==> src/rtl/loa_share_arbiter.sv <==
`default_nettype none
// ============================================================================
//  Module   : loa_share_arbiter
//  Purpose  : Round-robin arbiter sharing one 16-bit lower-part-OR approximate
//             adder (OR on the low K bits, exact ripple on the upper bits)
//             between N valid/ready requesters. The result is registered and
//             tagged with the ID of the requester that was served.
//  Revision : 1.0  initial release
// ============================================================================
module loa_share_arbiter #(
  parameter int N = 4,
  parameter int W = 16,
  parameter int K = 8,
  localparam int IDW = (N > 1) ? $clog2(N) : 1
) (
  input  logic           clk,
  input  logic           rst_n,
  input  logic [N-1:0]   req_valid,
  output logic [N-1:0]   req_ready,
  input  logic [N*W-1:0] req_a,
  input  logic [N*W-1:0] req_b,
  output logic           res_valid,
  input  logic           res_ready,
  output logic [W-1:0]   res_sum,
  output logic           res_carry,
  output logic [IDW-1:0] res_id,
  output logic [15:0]    op_count
);

  localparam logic [IDW-1:0] LAST_ID = IDW'(N - 1);

  logic [IDW-1:0] ptr;
  logic [W-1:0]   op_a [N];
  logic [W-1:0]   op_b [N];

  logic           can_issue;
  logic           grant_found;
  logic [IDW-1:0] grant_id;
  logic [IDW-1:0] cand;
  int             idx;
  logic           transfer;

  logic [W-1:0]   sel_a;
  logic [W-1:0]   sel_b;
  logic           loa_cin;
  logic [W-K:0]   upper;
  logic [W-1:0]   loa_sum;
  logic           loa_carry;

  // Split the packed operand buses into per-requester words.
  for (genvar i = 0; i < N; i++) begin : g_unpack
    assign op_a[i] = req_a[i*W +: W];
    assign op_b[i] = req_b[i*W +: W];
  end

  // A new operation may enter only if the result slot is empty or being drained.
  assign can_issue = !res_valid || res_ready;

  // Round-robin search: first valid requester at or after ptr, wrapping at N.
  always_comb begin
    grant_found = 1'b0;
    grant_id    = '0;
    idx         = 0;
    cand        = '0;
    for (int j = 0; j < N; j++) begin
      idx = int'(ptr) + j;
      if (idx >= N) begin
        idx = idx - N;
      end
      cand = IDW'(idx);
      if (!grant_found && req_valid[cand]) begin
        grant_found = 1'b1;
        grant_id    = cand;
      end
    end
  end

  // Grant is one-hot and suppressed while in reset or while the result stalls.
  assign transfer = rst_n && can_issue && grant_found;

  // One-hot ready towards the granted requester only.
  always_comb begin
    req_ready = '0;
    if (transfer) begin
      req_ready[grant_id] = 1'b1;
    end
  end

  // Shared LOA: OR on the low part, exact add on the upper part with a carry
  // injected from the AND of the two low-part MSBs.
  assign sel_a     = op_a[grant_id];
  assign sel_b     = op_b[grant_id];
  assign loa_cin   = sel_a[K-1] & sel_b[K-1];
  assign upper     = {1'b0, sel_a[W-1:K]} + {1'b0, sel_b[W-1:K]} + {{(W-K){1'b0}}, loa_cin};
  assign loa_sum   = {upper[W-K-1:0], sel_a[K-1:0] | sel_b[K-1:0]};
  assign loa_carry = upper[W-K];

  // Pointer, result register and handshake counter.
  always_ff @(posedge clk) begin
    if (!rst_n) begin
      ptr       <= '0;
      res_valid <= 1'b0;
      res_sum   <= '0;
      res_carry <= 1'b0;
      res_id    <= '0;
      op_count  <= '0;
    end else begin
      if (res_valid && res_ready) begin
        op_count <= op_count + 16'd1;
      end
      if (transfer) begin
        ptr       <= (grant_id == LAST_ID) ? '0 : grant_id + 1'b1;
        res_valid <= 1'b1;
        res_sum   <= loa_sum;
        res_carry <= loa_carry;
        res_id    <= grant_id;
      end else if (res_valid && res_ready) begin
        // Drained with nothing new: data fields keep their last values.
        res_valid <= 1'b0;
      end
    end
  end

endmodule
`default_nettype wire

==> config.mk <==
export PLATFORM = ihp-sg13g2
export DESIGN_NAME = loa_share_arbiter
export DESIGN_NICKNAME = d
export VERILOG_FILES = /design/src/rtl/loa_share_arbiter.sv
export SDC_FILE = /design/constraint.sdc
export NUM_CORES = 1
export LEC_CHECK = 0
export BUFFER_PORTS_ARGS = -buffer_cell sg13g2_buf_2
export CORE_AREA = 20 20 127 130
export DETAILED_ROUTE_END_ITERATION = 8
export DIE_AREA = 0 0 147 150
export HOLD_SLACK_MARGIN = 0.03
export PLACE_DENSITY = 0.78
export SKIP_LAST_GASP = 1
export SYNTH_ARGS = -nofsm -noshare
export SYNTH_HDL_FRONTEND = slang
export SYNTH_SLANG_ARGS = --single-unit
==> constraint.sdc <==
create_clock -name clk -period 4.2 [get_ports clk]
set_clock_uncertainty 0.05 [all_clocks]
set_input_delay 0.42 -clock clk [delete_from_list [all_inputs] [get_ports clk]]
set_output_delay 0.42 -clock clk [all_outputs]
set_load 0.05 [all_outputs]
# Word-level counts from Yosys, hierarchy flattened
# Cells that the tools add are included.
# word_totals
mem_bits_ro	0
ff_bits	38
ram_bits	0
latch_bits	0
memories	0
output_inout_bits	40
# classes
mux	32
addsub	11
order_cmp	11
n_mul	0
reduce_logical	13
eq_ne	1
n_shift	0
bitwise	3
div	0
# op_table
operator	count
binary-select mux 16 bit (select 2 bit)	2
two-way mux 16 bit	4
two-way mux 2 bit	9
adder 16 x 1 -> 16 bit, second input constant	1
< comparator 2 x 3 -> 1 bit, second input constant	5
greater-or-equal comparator 3 bit, second input constant	4
two-way mux 1 bit	11
adder 8 x 8 -> 9 bit	1
adder 9 x 1 -> 9 bit	1
binary-select mux 1 bit (select 2 bit)	4
OR 8 bit	1
subtractor 2 x 1 -> 2 bit, second input constant	4
logical AND 1 bit	7
adder 2 x 2 -> 3 bit, second input constant	2
zero test 1 bit	4
two-way mux 4 bit	1
adder 2 x 1 -> 3 bit, second input constant	1
greater-or-equal comparator 2 x 3 -> 1 bit, second input constant	1
inverter 2 -> 3 bit	1
adder 2 x 1 -> 2 bit, second input constant	1
demux 1 bit (select 2 bit)	1
== test 2 bit, second input constant	1
greater-or-equal comparator 2 x 1 -> 1 bit, second input constant	1
nonzero test 2 bit	1
2 further kinds	2

# Depth between registers and ports, before layout
# Gate-level depths: netlist (run 1).
# depth
depth_word	20
mapped_depth	13
mapped_depth_nobuf	11

# Least setup slack after synthesis (run 1)
# Ideal clock, no wire load.
# synth_path
path_type	input-to-reg
startpoint	in req_valid[2]
endpoint	reg res_sum[14]
path_slack_ns	1.921
t_required_ns	4.030
path_stages	13
n_path_buf	2
t_arrival_ns	2.108
setup_ns	0.120
cell_sequence	nor2b_1 a221oi_1 nor2b_1 buf_4 buf_16 mux4_1 nor2_2 or3_2 nand2_2 a221oi_1 a21oi_1 or4_1 nand3_1
# synth_between
elab_chain_cells	18
word_cells_on_any_way	33
classes_between	2 x add/sub; 22 x mux; 2 x bitwise; 7 x reduce/logical
# synth_rtl
item	line_no	text
from (decl)	18	input logic [N-1:0] req_valid,
binary-select mux 1 bit (select 2 bit)	71	if (!grant_found && req_valid[cand]) begin
two-way mux 1 bit (not written as such)	71	
two-way mux 1 bit	71	
zero test 1 bit	71	
logical AND 1 bit	71	
two-way mux 1 bit	71	
zero test 1 bit	71	
logical AND 1 bit	71	
two-way mux 1 bit	71	
zero test 1 bit	71	
logical AND 1 bit	71	
two-way mux 2 bit	71	
inverter 2 -> 3 bit (not written as such)	91, 92	
binary-select mux 16 bit (select 2 bit), on equally long branches	91, 92	
two-way mux 16 bit, on equally long branches (2 in series)	91, 92	
adder 8 x 8 -> 9 bit or bitwise AND 1 bit (tied branches)	94, 93	
adder 9 x 1 -> 9 bit	94	assign upper = {1'b0, sel_a[W-1:K]} + {1'b0, sel_b[W-1:K]} + {{(W-K){1'b0}}, loa_cin};
to (signal assigned)	114	res_sum <= loa_sum;
to (decl)	24	output logic [W-1:0] res_sum,
# Several ways; a longest one is shown, not always the timed one. The select of a mux whose other input is x is not followed.
# A chain may end at the register's enable or synchronous reset.

# Worst setup path after layout (run 1)
# Same ends and word-level chain as after synthesis.

==> results of run 1 <==
-- power by group through the flow --
stage	clock network, mW	registers (mW)	logic [mW]
floorplan	0	0.662	0.248
global placement	0	0.581	0.448
detailed placement	0	0.584	0.458
CTS	0.165	0.578	0.458
global route	0.178	0.581	0.494
finish	0.162	0.578	0.457
-- metal layers --
| layer | part of all wire (%) | GRT usage (%) |
|---|---|---|
| Metal4 | 1.5 | 0 |
| Metal3 | 40 | 12.3 |
| Metal2 | 58 | 22.8 |
| Metal5 | 0 | 0 |
-- placed cells by master (no fill, tap or decap), types with 14 or more instances in the layout --
| cell | instances |
|---|---|
| nor2_1 | 36 |
| nand2_1 | 16 |
| buf_1 | 21 |
| o21ai_1 | 21 |
| xnor2_1 | 19 |
| inv_1 | 14 |
| nor3_1 | 35 |
| tiehi | 38 |
| mux4_1 | 18 |
| a21oi_1 | 29 |
| dfrbpq_1 | 38 |
| nand3_1 | 23 |
| buf_2 | 174 |
-- cell type report --
type | count | area [um2]
Timing Repair Buffer | 195 | 1730
Clock inverter | 2 | 10.9
Sequential cell | 38 | 1860
Clock buffer | 9 | 131
Multi-Input combinational cell | 246 | 2910
Tie cell | 38 | 276
Inverter | 12 | 65.3
Fill cell | 629 | 4290
-- worst min path at each step --
stage	endpoint	startpoint	slack, ps
finish	res_sum[12]	res_sum[12]	240
CTS	res_sum[12]	res_sum[12]	240
floorplan	ptr[0]	ptr[0]	230
detailed placement	res_sum[12]	res_sum[12]	230
global placement	res_sum[13]	res_sum[13]	230
global route	res_sum[13]	res_sum[13]	250
-- synthesized netlist by cell type (all sizes together) --
master	instances	area share (%)
nor2	37	5.4
a21oi	31	5.8
or2	1	0.18
mux4	18	14
a221oi	2	0.58
and2	9	1.6
tiehi	1	0.14
xnor2	19	5.5
o21ai	21	3.8
nand3b	3	0.76
or3	2	0.54
a21o	3	0.76
nand2	17	2.5
buf	18	3.5
inv	12	1.3
nor3	35	6.3
nor2b	4	0.72
nand4	2	0.43
or4	1	0.29
nand3	23	4.2
xor2	10	2.9
nor4	3	0.87
dfrbpq	38	37
a22oi	2	0.43
nand2b	1	0.18
and3	2	0.51
-- metrics by stage --
stage	hold slack (ps)	total power [mW]	std cells	setup WS (ps)	util, %
5_1_grt	252	1.25	540	1210	61.9
3_3_place_gp	226	1.03	529	1260	60.7
3_5_place_dp	229	1.04	529	1150	60.7
2_1_floorplan	227	0.910	352	1920	-
6_report	236	1.20	540	1350	61.9
4_1_cts	242	1.20	540	1380	61.9
-- logic make-up (layout without fill, tap and decap cells) --
family,after synthesis,count (layout),synth area share (%)
compound gates,59,59,11.4
xor+xnor,29,29,8.38
buf+inv,30,218,4.84
flops,38,38,37.1
mux,18,18,13.7
other cells,1,38,0.145
simple gates,140,140,24.5
-- sequential cells by signal, summed over array words and instances, names as in the netlist --
name	count
op_count	16
res_sum	16
ptr	2
res_id	2
res_carry	1
res_valid	1
-- tightest hold or removal path: cells and delay by family (launching register included) --
family / cells / cell delay (ps)
flip-flops: 1 / 180
AND/OR/NAND/NOR: 2 / 80
==> impl_metrics.toml, run 1 <==
[critical_path]
max_stage_delay_ps = 380
cp_cell_sequence = "buf_2 > nor2b_1 > a221oi_1 > nor2b_1 > buf_1 > buf_1 > mux4_1 > and2_1 > nor3_1 > a21oi_1 > or4_1 > nand3_1"
arrival_ps = 2910
critPathLaunch = "req_valid[2]"
end_kind = "flop"
worst-r2r-cell-count = 11
path_class = "in2reg"
rrSetupSlack_ps = 1440
timing.rr.end = "res_sum[14]"
crit_buf_inv = 3
r2r_start = "ptr[0]"
crit_end = "res_sum[14]"
crit_required_ps = 4260
crit_cells = 12
critPathTopFamily = "simple AND/OR/NAND/NOR gates"
cp_slowest_cell = "nor2b_1"
crit_path_start_kind = "primary input"
path_max_fanout = 8

[global_route]
grt_antenna_before_repair = 0
grt_max_degree = 9
overflow = 0
grt_pass1_vias = 3074
grtUsageTotal_pct = 8.42
grt_pass1_wl_um = 20400

[worst_hold_path]
whs_path_depth = 2
hold_class = "reg2reg"

[floorplan]
start_util_pct = 44.5
ios = 175
core-area_um2 = 11300
taps = 0
dieArea_um2 = 22100
die_h_um = 150
die_width_um = 147
num_rows = 28

[finish]
fin_nets = 675
diodes = 0
design_area_um2 = 6990
syn2layout_area_growth_pct = 39.1
drive_above_1_share_pct = 35.0

[place]
port_buffers = 174
gp_congestion = 0.600
hpwl_um = 12100
dpl-instance-area_um2 = 6840

[power_and_ir_drop]
combPwrFrac_pct = 38.2
p_leak_nw = 302
p_switching_uw = 366
p_int_uw = 830
cellPowerDensity_nw_per_um2 = 171
switching_share_pct = 30.6
pwr-share-seq_pct = 48.3
vdd_drop_max_v = 0.00241
pwr-share-clk_pct = 13.5

[synthesis]
ys_ff_latch = 38
yosysWarnings = 1
yosysSeqAreaShare_pct = 37.1
synth_area_per_cell_um2 = 15.9
ys_types = 34
syn-instance-count = 315
syn_area_um2 = 5020

[clocking]
clk-insertion-delay-late_ps = 230
clk_pin_slew_worst_paths_ps = 40
clock-sinks = 38
ctsLongestPathBuffers = 2
cts_made_buffers = 9
h-tree-depth = 3
cts_setup_buffers = 0
postCtsHoldBufs = 0
cts_root_buf = "buf_4"
cts_resized = 0
cts_tree = "built"

[route]
wl_per_cell_um = 25.6
drcViolationCount = 0
route.metal4.wl_um = 207
detail-route-antenna-nets = 0
wl_um = 13800
drt-initial-drc-count = 120
avgViaCountPerCell = 5.41
drt-metal2-wl_um = 8030
via_count = 2920
route.metal3.wl_um = 5600
first_pass_iters = 4

[sta]
fin_setup_tns_ps = 0
slew_viol_final = 0
tightestPinTransition_ps = 463
fin_crit_sh_pct = 67.8
min_period_ps = 2850
relSlewSlack_pct = 81.5
rsz0062_at_grt = "false"
hold_viol = 0
fmax_mhz = 351
drv_fanout = 0
setup_viol = 0

[run_status]
status = "completed"

[run]
cap_violations = 0
No activity file was read; power rests on OpenSTA's default activity.
==> run 2: changes to the inputs <==
--- a/config.mk
+++ b/config.mk
@@ -6,11 +6,11 @@
 export NUM_CORES = 1
 export LEC_CHECK = 0
 export BUFFER_PORTS_ARGS = -buffer_cell sg13g2_buf_2
-export CORE_AREA = 20 20 127 130
+export CORE_AREA = 20 20 130 133
 export DETAILED_ROUTE_END_ITERATION = 8
-export DIE_AREA = 0 0 147 150
+export DIE_AREA = 0 0 150 153
 export HOLD_SLACK_MARGIN = 0.03
-export PLACE_DENSITY = 0.78
+export PLACE_DENSITY = 0.77
 export SKIP_LAST_GASP = 1
 export SYNTH_ARGS = -nofsm -noshare
 export SYNTH_HDL_FRONTEND = slang
==> constraint.sdc (replaced) <==
create_clock -name clk -period 2.55 [get_ports clk]
set_clock_uncertainty 0.05 [all_clocks]
set_input_delay 0.255 -clock clk [delete_from_list [all_inputs] [get_ports clk]]
set_output_delay 0.255 -clock clk [all_outputs]
set_load 0.05 [all_outputs]
==> impl_metrics.toml, run 2 (synthesis results as in run 1) <==
[run_status]
status = "completed"

[route]
route.metal4.wl_um = 331
via_count = 2970
drcViolationCount = 0
route.metal3.wl_um = 6220
wl_per_cell_um = 26.1
detail-route-antenna-nets = 0
wl_um = 14100
drt-initial-drc-count = 120
first_pass_iters = 4
avgViaCountPerCell = 5.49
drt-metal2-wl_um = 7570

[finish]
design_area_um2 = 7010
drive_above_1_share_pct = 35.5
syn2layout_area_growth_pct = 39.6
final_common_cell = "buf_2"
most-common-layout-cells = "buf_2, dfrbpq_1, tiehi"
diodes = 0
final_util_pct = 58.5
top_regs = "op_count x16, res_sum x16"
fin_nets = 676

[global_route]
metal2_usage_pct = 20.4
grt_antenna_before_repair = 0
grt_max_degree = 9
grt_pass1_wl_um = 20900
use_metal4_pct = 0.138
grt_pass1_vias = 3035
grtUsagemetal3_pct = 13.1
grtUsageTotal_pct = 8.23
overflow = 0
top_usage_layer = "Metal2"

[place]
gp_congestion = 0.625
port_buffers = 174
dpl-instance-area_um2 = 6870
hpwl_um = 12300

[clocking]
clk-insertion-delay-late_ps = 230
cts_setup_buffers = 0
cts_root_buf = "buf_4"
clock-sinks = 38
cts_made_buffers = 9
h-tree-depth = 3
postCtsHoldBufs = 0
cts_tree = "built"
ctsLongestPathBuffers = 2
clk_pin_slew_worst_paths_ps = 40
cts_resized = 0

[sta]
relSlewSlack_pct = 85.4
fin_setup_tns_ps = 0
tightestPinTransition_ps = 367
min_period_ps = 2350
fin_hold_ws_ps = 184
drv_fanout = 0
slew_viol_final = 0
hold_viol = 0
setup_viol = 0
fin_crit_sh_pct = 92.1
fmax_mhz = 426
rsz0062_at_grt = "false"

[floorplan]
num_rows = 29
core-area_um2 = 12000
dieArea_um2 = 23000
start_util_pct = 41.9
die_width_um = 150
die_h_um = 153
taps = 0
ios = 175

[critical_path]
path_class = "reg2reg"
arrival_ps = 2410
path_max_fanout = 8
crit_required_ps = 2610
end_kind = "flop"
crit_path_start_kind = "flop"

[power_and_ir_drop]
vdd_drop_max_v = 0.00473
p_leak_nw = 347
cellPowerDensity_nw_per_um2 = 283

[worst_hold_path]
hold_class = "in2reg"

[run]
cap_violations = 0
==> run 2: cell count changes in the layout (fill, tap and decap cells not counted) <==
cell	before	now
buf_1	21	19
buf_2	174	176
buf_8	0	1
==> run 2: cell type report <==
type                    instances  area (um2)
clock buffers                   9         131
clock inverters                 2        10.9
fillers                       674        4980
inverters                      12        65.3
multi-input cells             246        2910
flip-flops and latches         38        1860
tie cells                      38         276
repair buffers                196        1760
==> run 2: critical path, cell delays in order, from the launching register on <==
cell and delay (ps):
dfrbpq_1 190, nor2b_1 110, nor4_2 70, a21oi_2 210, buf_1 240, mux4_1 230, nor2_2 70, or3_2 120
nand2_2 80, a221oi_1 340, a21oi_1 230, or4_1 240, nand3_1 40
==> run 2: power by group <==
| group | internal, mW | switching, mW |
|---|---|---|
| combinational | 0.319 | 0.442 |
| sequential | 0.920 | 0.0299 |
| clock | 0.132 | 0.138 |
| total | 1.37 | 0.610 |
==> run 2: path summary, 6_finish.rpt <==
kind	depth (start not counted)	slack, ps	from	endpoint
worst min-delay path	3	180	rst_n	res_sum[6]
worst min register to register	2	240	res_sum[3]	res_sum[3]
worst max register to register	12	200	ptr[0]	res_sum[14]
worst max-delay path	12	200	ptr[0]	res_sum[14]
==> run 2: metrics by stage <==
stage,setup WS (ps),instances,power (mW)
after floorplan,437,352,1.50
after detailed placement,45.5,530,1.72
after CTS,213,541,1.99
final,202,541,1.98
after global placement,159,530,1.70
after global routing,45.9,541,2.07
==> run 2: layer usage <==
| layer | part of all wire [%] | up-vias |
|---|---|---|
| Metal2 | 54 | 1303 |
| Metal5 | 0.021 | - |
| Metal4 | 2.3 | 4 |
| Metal1 | - | 1586 |
| Metal3 | 44 | 77 |
==> run 3: changes to the inputs <==
--- a/config.mk
+++ b/config.mk
@@ -6,11 +6,11 @@
 export NUM_CORES = 1
 export LEC_CHECK = 0
 export BUFFER_PORTS_ARGS = -buffer_cell sg13g2_buf_2
-export CORE_AREA = 20 20 130 133
+export CORE_AREA = 20 20 134 137
 export DETAILED_ROUTE_END_ITERATION = 8
-export DIE_AREA = 0 0 150 153
+export DIE_AREA = 0 0 154 157
 export HOLD_SLACK_MARGIN = 0.03
-export PLACE_DENSITY = 0.77
+export PLACE_DENSITY = 0.73
 export SKIP_LAST_GASP = 1
 export SYNTH_ARGS = -nofsm -noshare
 export SYNTH_HDL_FRONTEND = slang
==> impl_metrics.toml, run 3 (synthesis results as in run 1) <==
[finish]
top_regs = "op_count x16, res_sum x16"
diodes = 0
most-common-layout-cells = "buf_2, dfrbpq_1, tiehi"
fin_nets = 676
final_common_cell = "buf_2"
nFillCells = 733
drive_above_1_share_pct = 35.3
final_util_pct = 54.3
syn2layout_area_growth_pct = 39.6

[critical_path]
rrSetupSlack_ps = 240
end_kind = "flop"
crit_required_ps = 2610
path_max_fanout = 8
crit_path_start_kind = "flop"
path_class = "reg2reg"
arrival_ps = 2380

[clocking]
postCtsHoldBufs = 0
clock-sinks = 38
cts_root_buf = "buf_4"
clk_pin_slew_worst_paths_ps = 40
clk-insertion-delay-late_ps = 230
ctsLongestPathBuffers = 2
cts_resized = 0
cts_tree = "built"
h-tree-depth = 3
cts_setup_buffers = 0
cts_made_buffers = 9

[route]
wl_per_cell_um = 25.7
drcViolationCount = 0
drt-initial-drc-count = 137
first_pass_iters = 4
route.metal4.wl_um = 297
detail-route-antenna-nets = 0
drt-metal2-wl_um = 7300
avgViaCountPerCell = 5.41
via_count = 2928
route.metal3.wl_um = 6310
top_layer_used = "Metal4"
wl_um = 13900

[power_and_ir_drop]
p_int_mw = 1.37
pwr-share-clk_pct = 13.6
p_leak_nw = 410
pwr-share-seq_pct = 48.1
vdd_drop_max_v = 0.00621
p_switching_uw = 607
combPwrFrac_pct = 38.3
cellPowerDensity_nw_per_um2 = 282
switching_share_pct = 30.7

[sta]
hold_viol = 0
setup_viol = 0
fin_crit_sh_pct = 90.8
drv_fanout = 0
slew_viol_final = 0
tightestPinTransition_ps = 312
relSlewSlack_pct = 87.6
min_period_ps = 2310
fin_setup_tns_ps = 0
fmax_mhz = 432
rsz0062_at_grt = "false"

[global_route]
overflow = 0
grt_antenna_before_repair = 0
grt_pass1_wl_um = 20400
grt_max_degree = 9
grt_pass1_vias = 3048
grtUsageTotal_pct = 7.70

[worst_hold_path]
hold_class = "in2reg"

[floorplan]
dieArea_um2 = 24200
die_width_um = 154
die_h_um = 157
start_util_pct = 38.9
core-area_um2 = 12900
num_rows = 30
taps = 0
ios = 175

[place]
gp_congestion = 0.625
port_buffers = 174
hpwl_um = 12000

[run]
cap_violations = 0

[run_status]
status = "completed"
## run 3: per-layer routing
| metal | track usage, % | vias up |
|---|---|---|
| Metal5 | 0 | - |
| Metal4 | 0.312 | 0 |
| Metal3 | 12.4 | 47 |
| Metal2 | 19.0 | 1293 |
| Metal1 | - | 1588 |
## run 3: area by class of cell
type	count	area (um2)	area share (%)
clock buffers	9	131	1.86
clock inverters	2	10.9	0.155
inverters	12	65.3	0.932
multi-input cells	246	2910	41.5
flip-flops and latches	38	1860	26.6
tie cells	38	276	3.93
repair buffers	196	1760	25.1
## run 3: worst paths after layout
path                    start          end  cells after the start
hold reg to reg   res_sum[13]  res_sum[13]                      2
setup reg to reg       ptr[0]  res_sum[14]                     12
setup / recovery       ptr[0]  res_sum[14]                     12
hold / removal          rst_n   res_sum[2]                      3
## run 3: power by group through the flow
stage | logic [mW] | registers, mW | clock network (mW)
final | 0.759 | 0.952 | 0.269
after global routing | 0.821 | 0.959 | 0.299
after CTS | 0.763 | 0.953 | 0.276
after detailed placement | 0.761 | 0.963 | 0
after global placement | 0.746 | 0.959 | 0
after floorplan | 0.409 | 1.09 | 0
## run 3: stage by stage
| step | cell area (um2) | power, mW | hold slack, ps | std cells | setup WS, ps |
|---|---|---|---|---|---|
| 6_report | 7010 | 1.98 | 222 | 541 | 235 |
| 3_5_place_dp | 6870 | 1.72 | 232 | 530 | 37.9 |
| 5_1_grt | 7010 | 2.08 | 215 | 541 | 1.51 |
| 2_1_floorplan | 5290 | 1.50 | 227 | 352 | 437 |
| 4_1_cts | 7010 | 1.99 | 217 | 541 | 218 |
| 3_3_place_gp | 6870 | 1.71 | 227 | 530 | 193 |
## run 3: critical path: stages (launching register included)
cell and delay (ps):
dfrbpq_1 200, nor2b_1 60, o21ai_1 90, nor2b_1 240, buf_8 160, mux4_1 260
a22oi_1 120, or3_2 150, nand2_2 80, a221oi_1 300, a21oi_1 210, or4_1 230
nand3_1 40
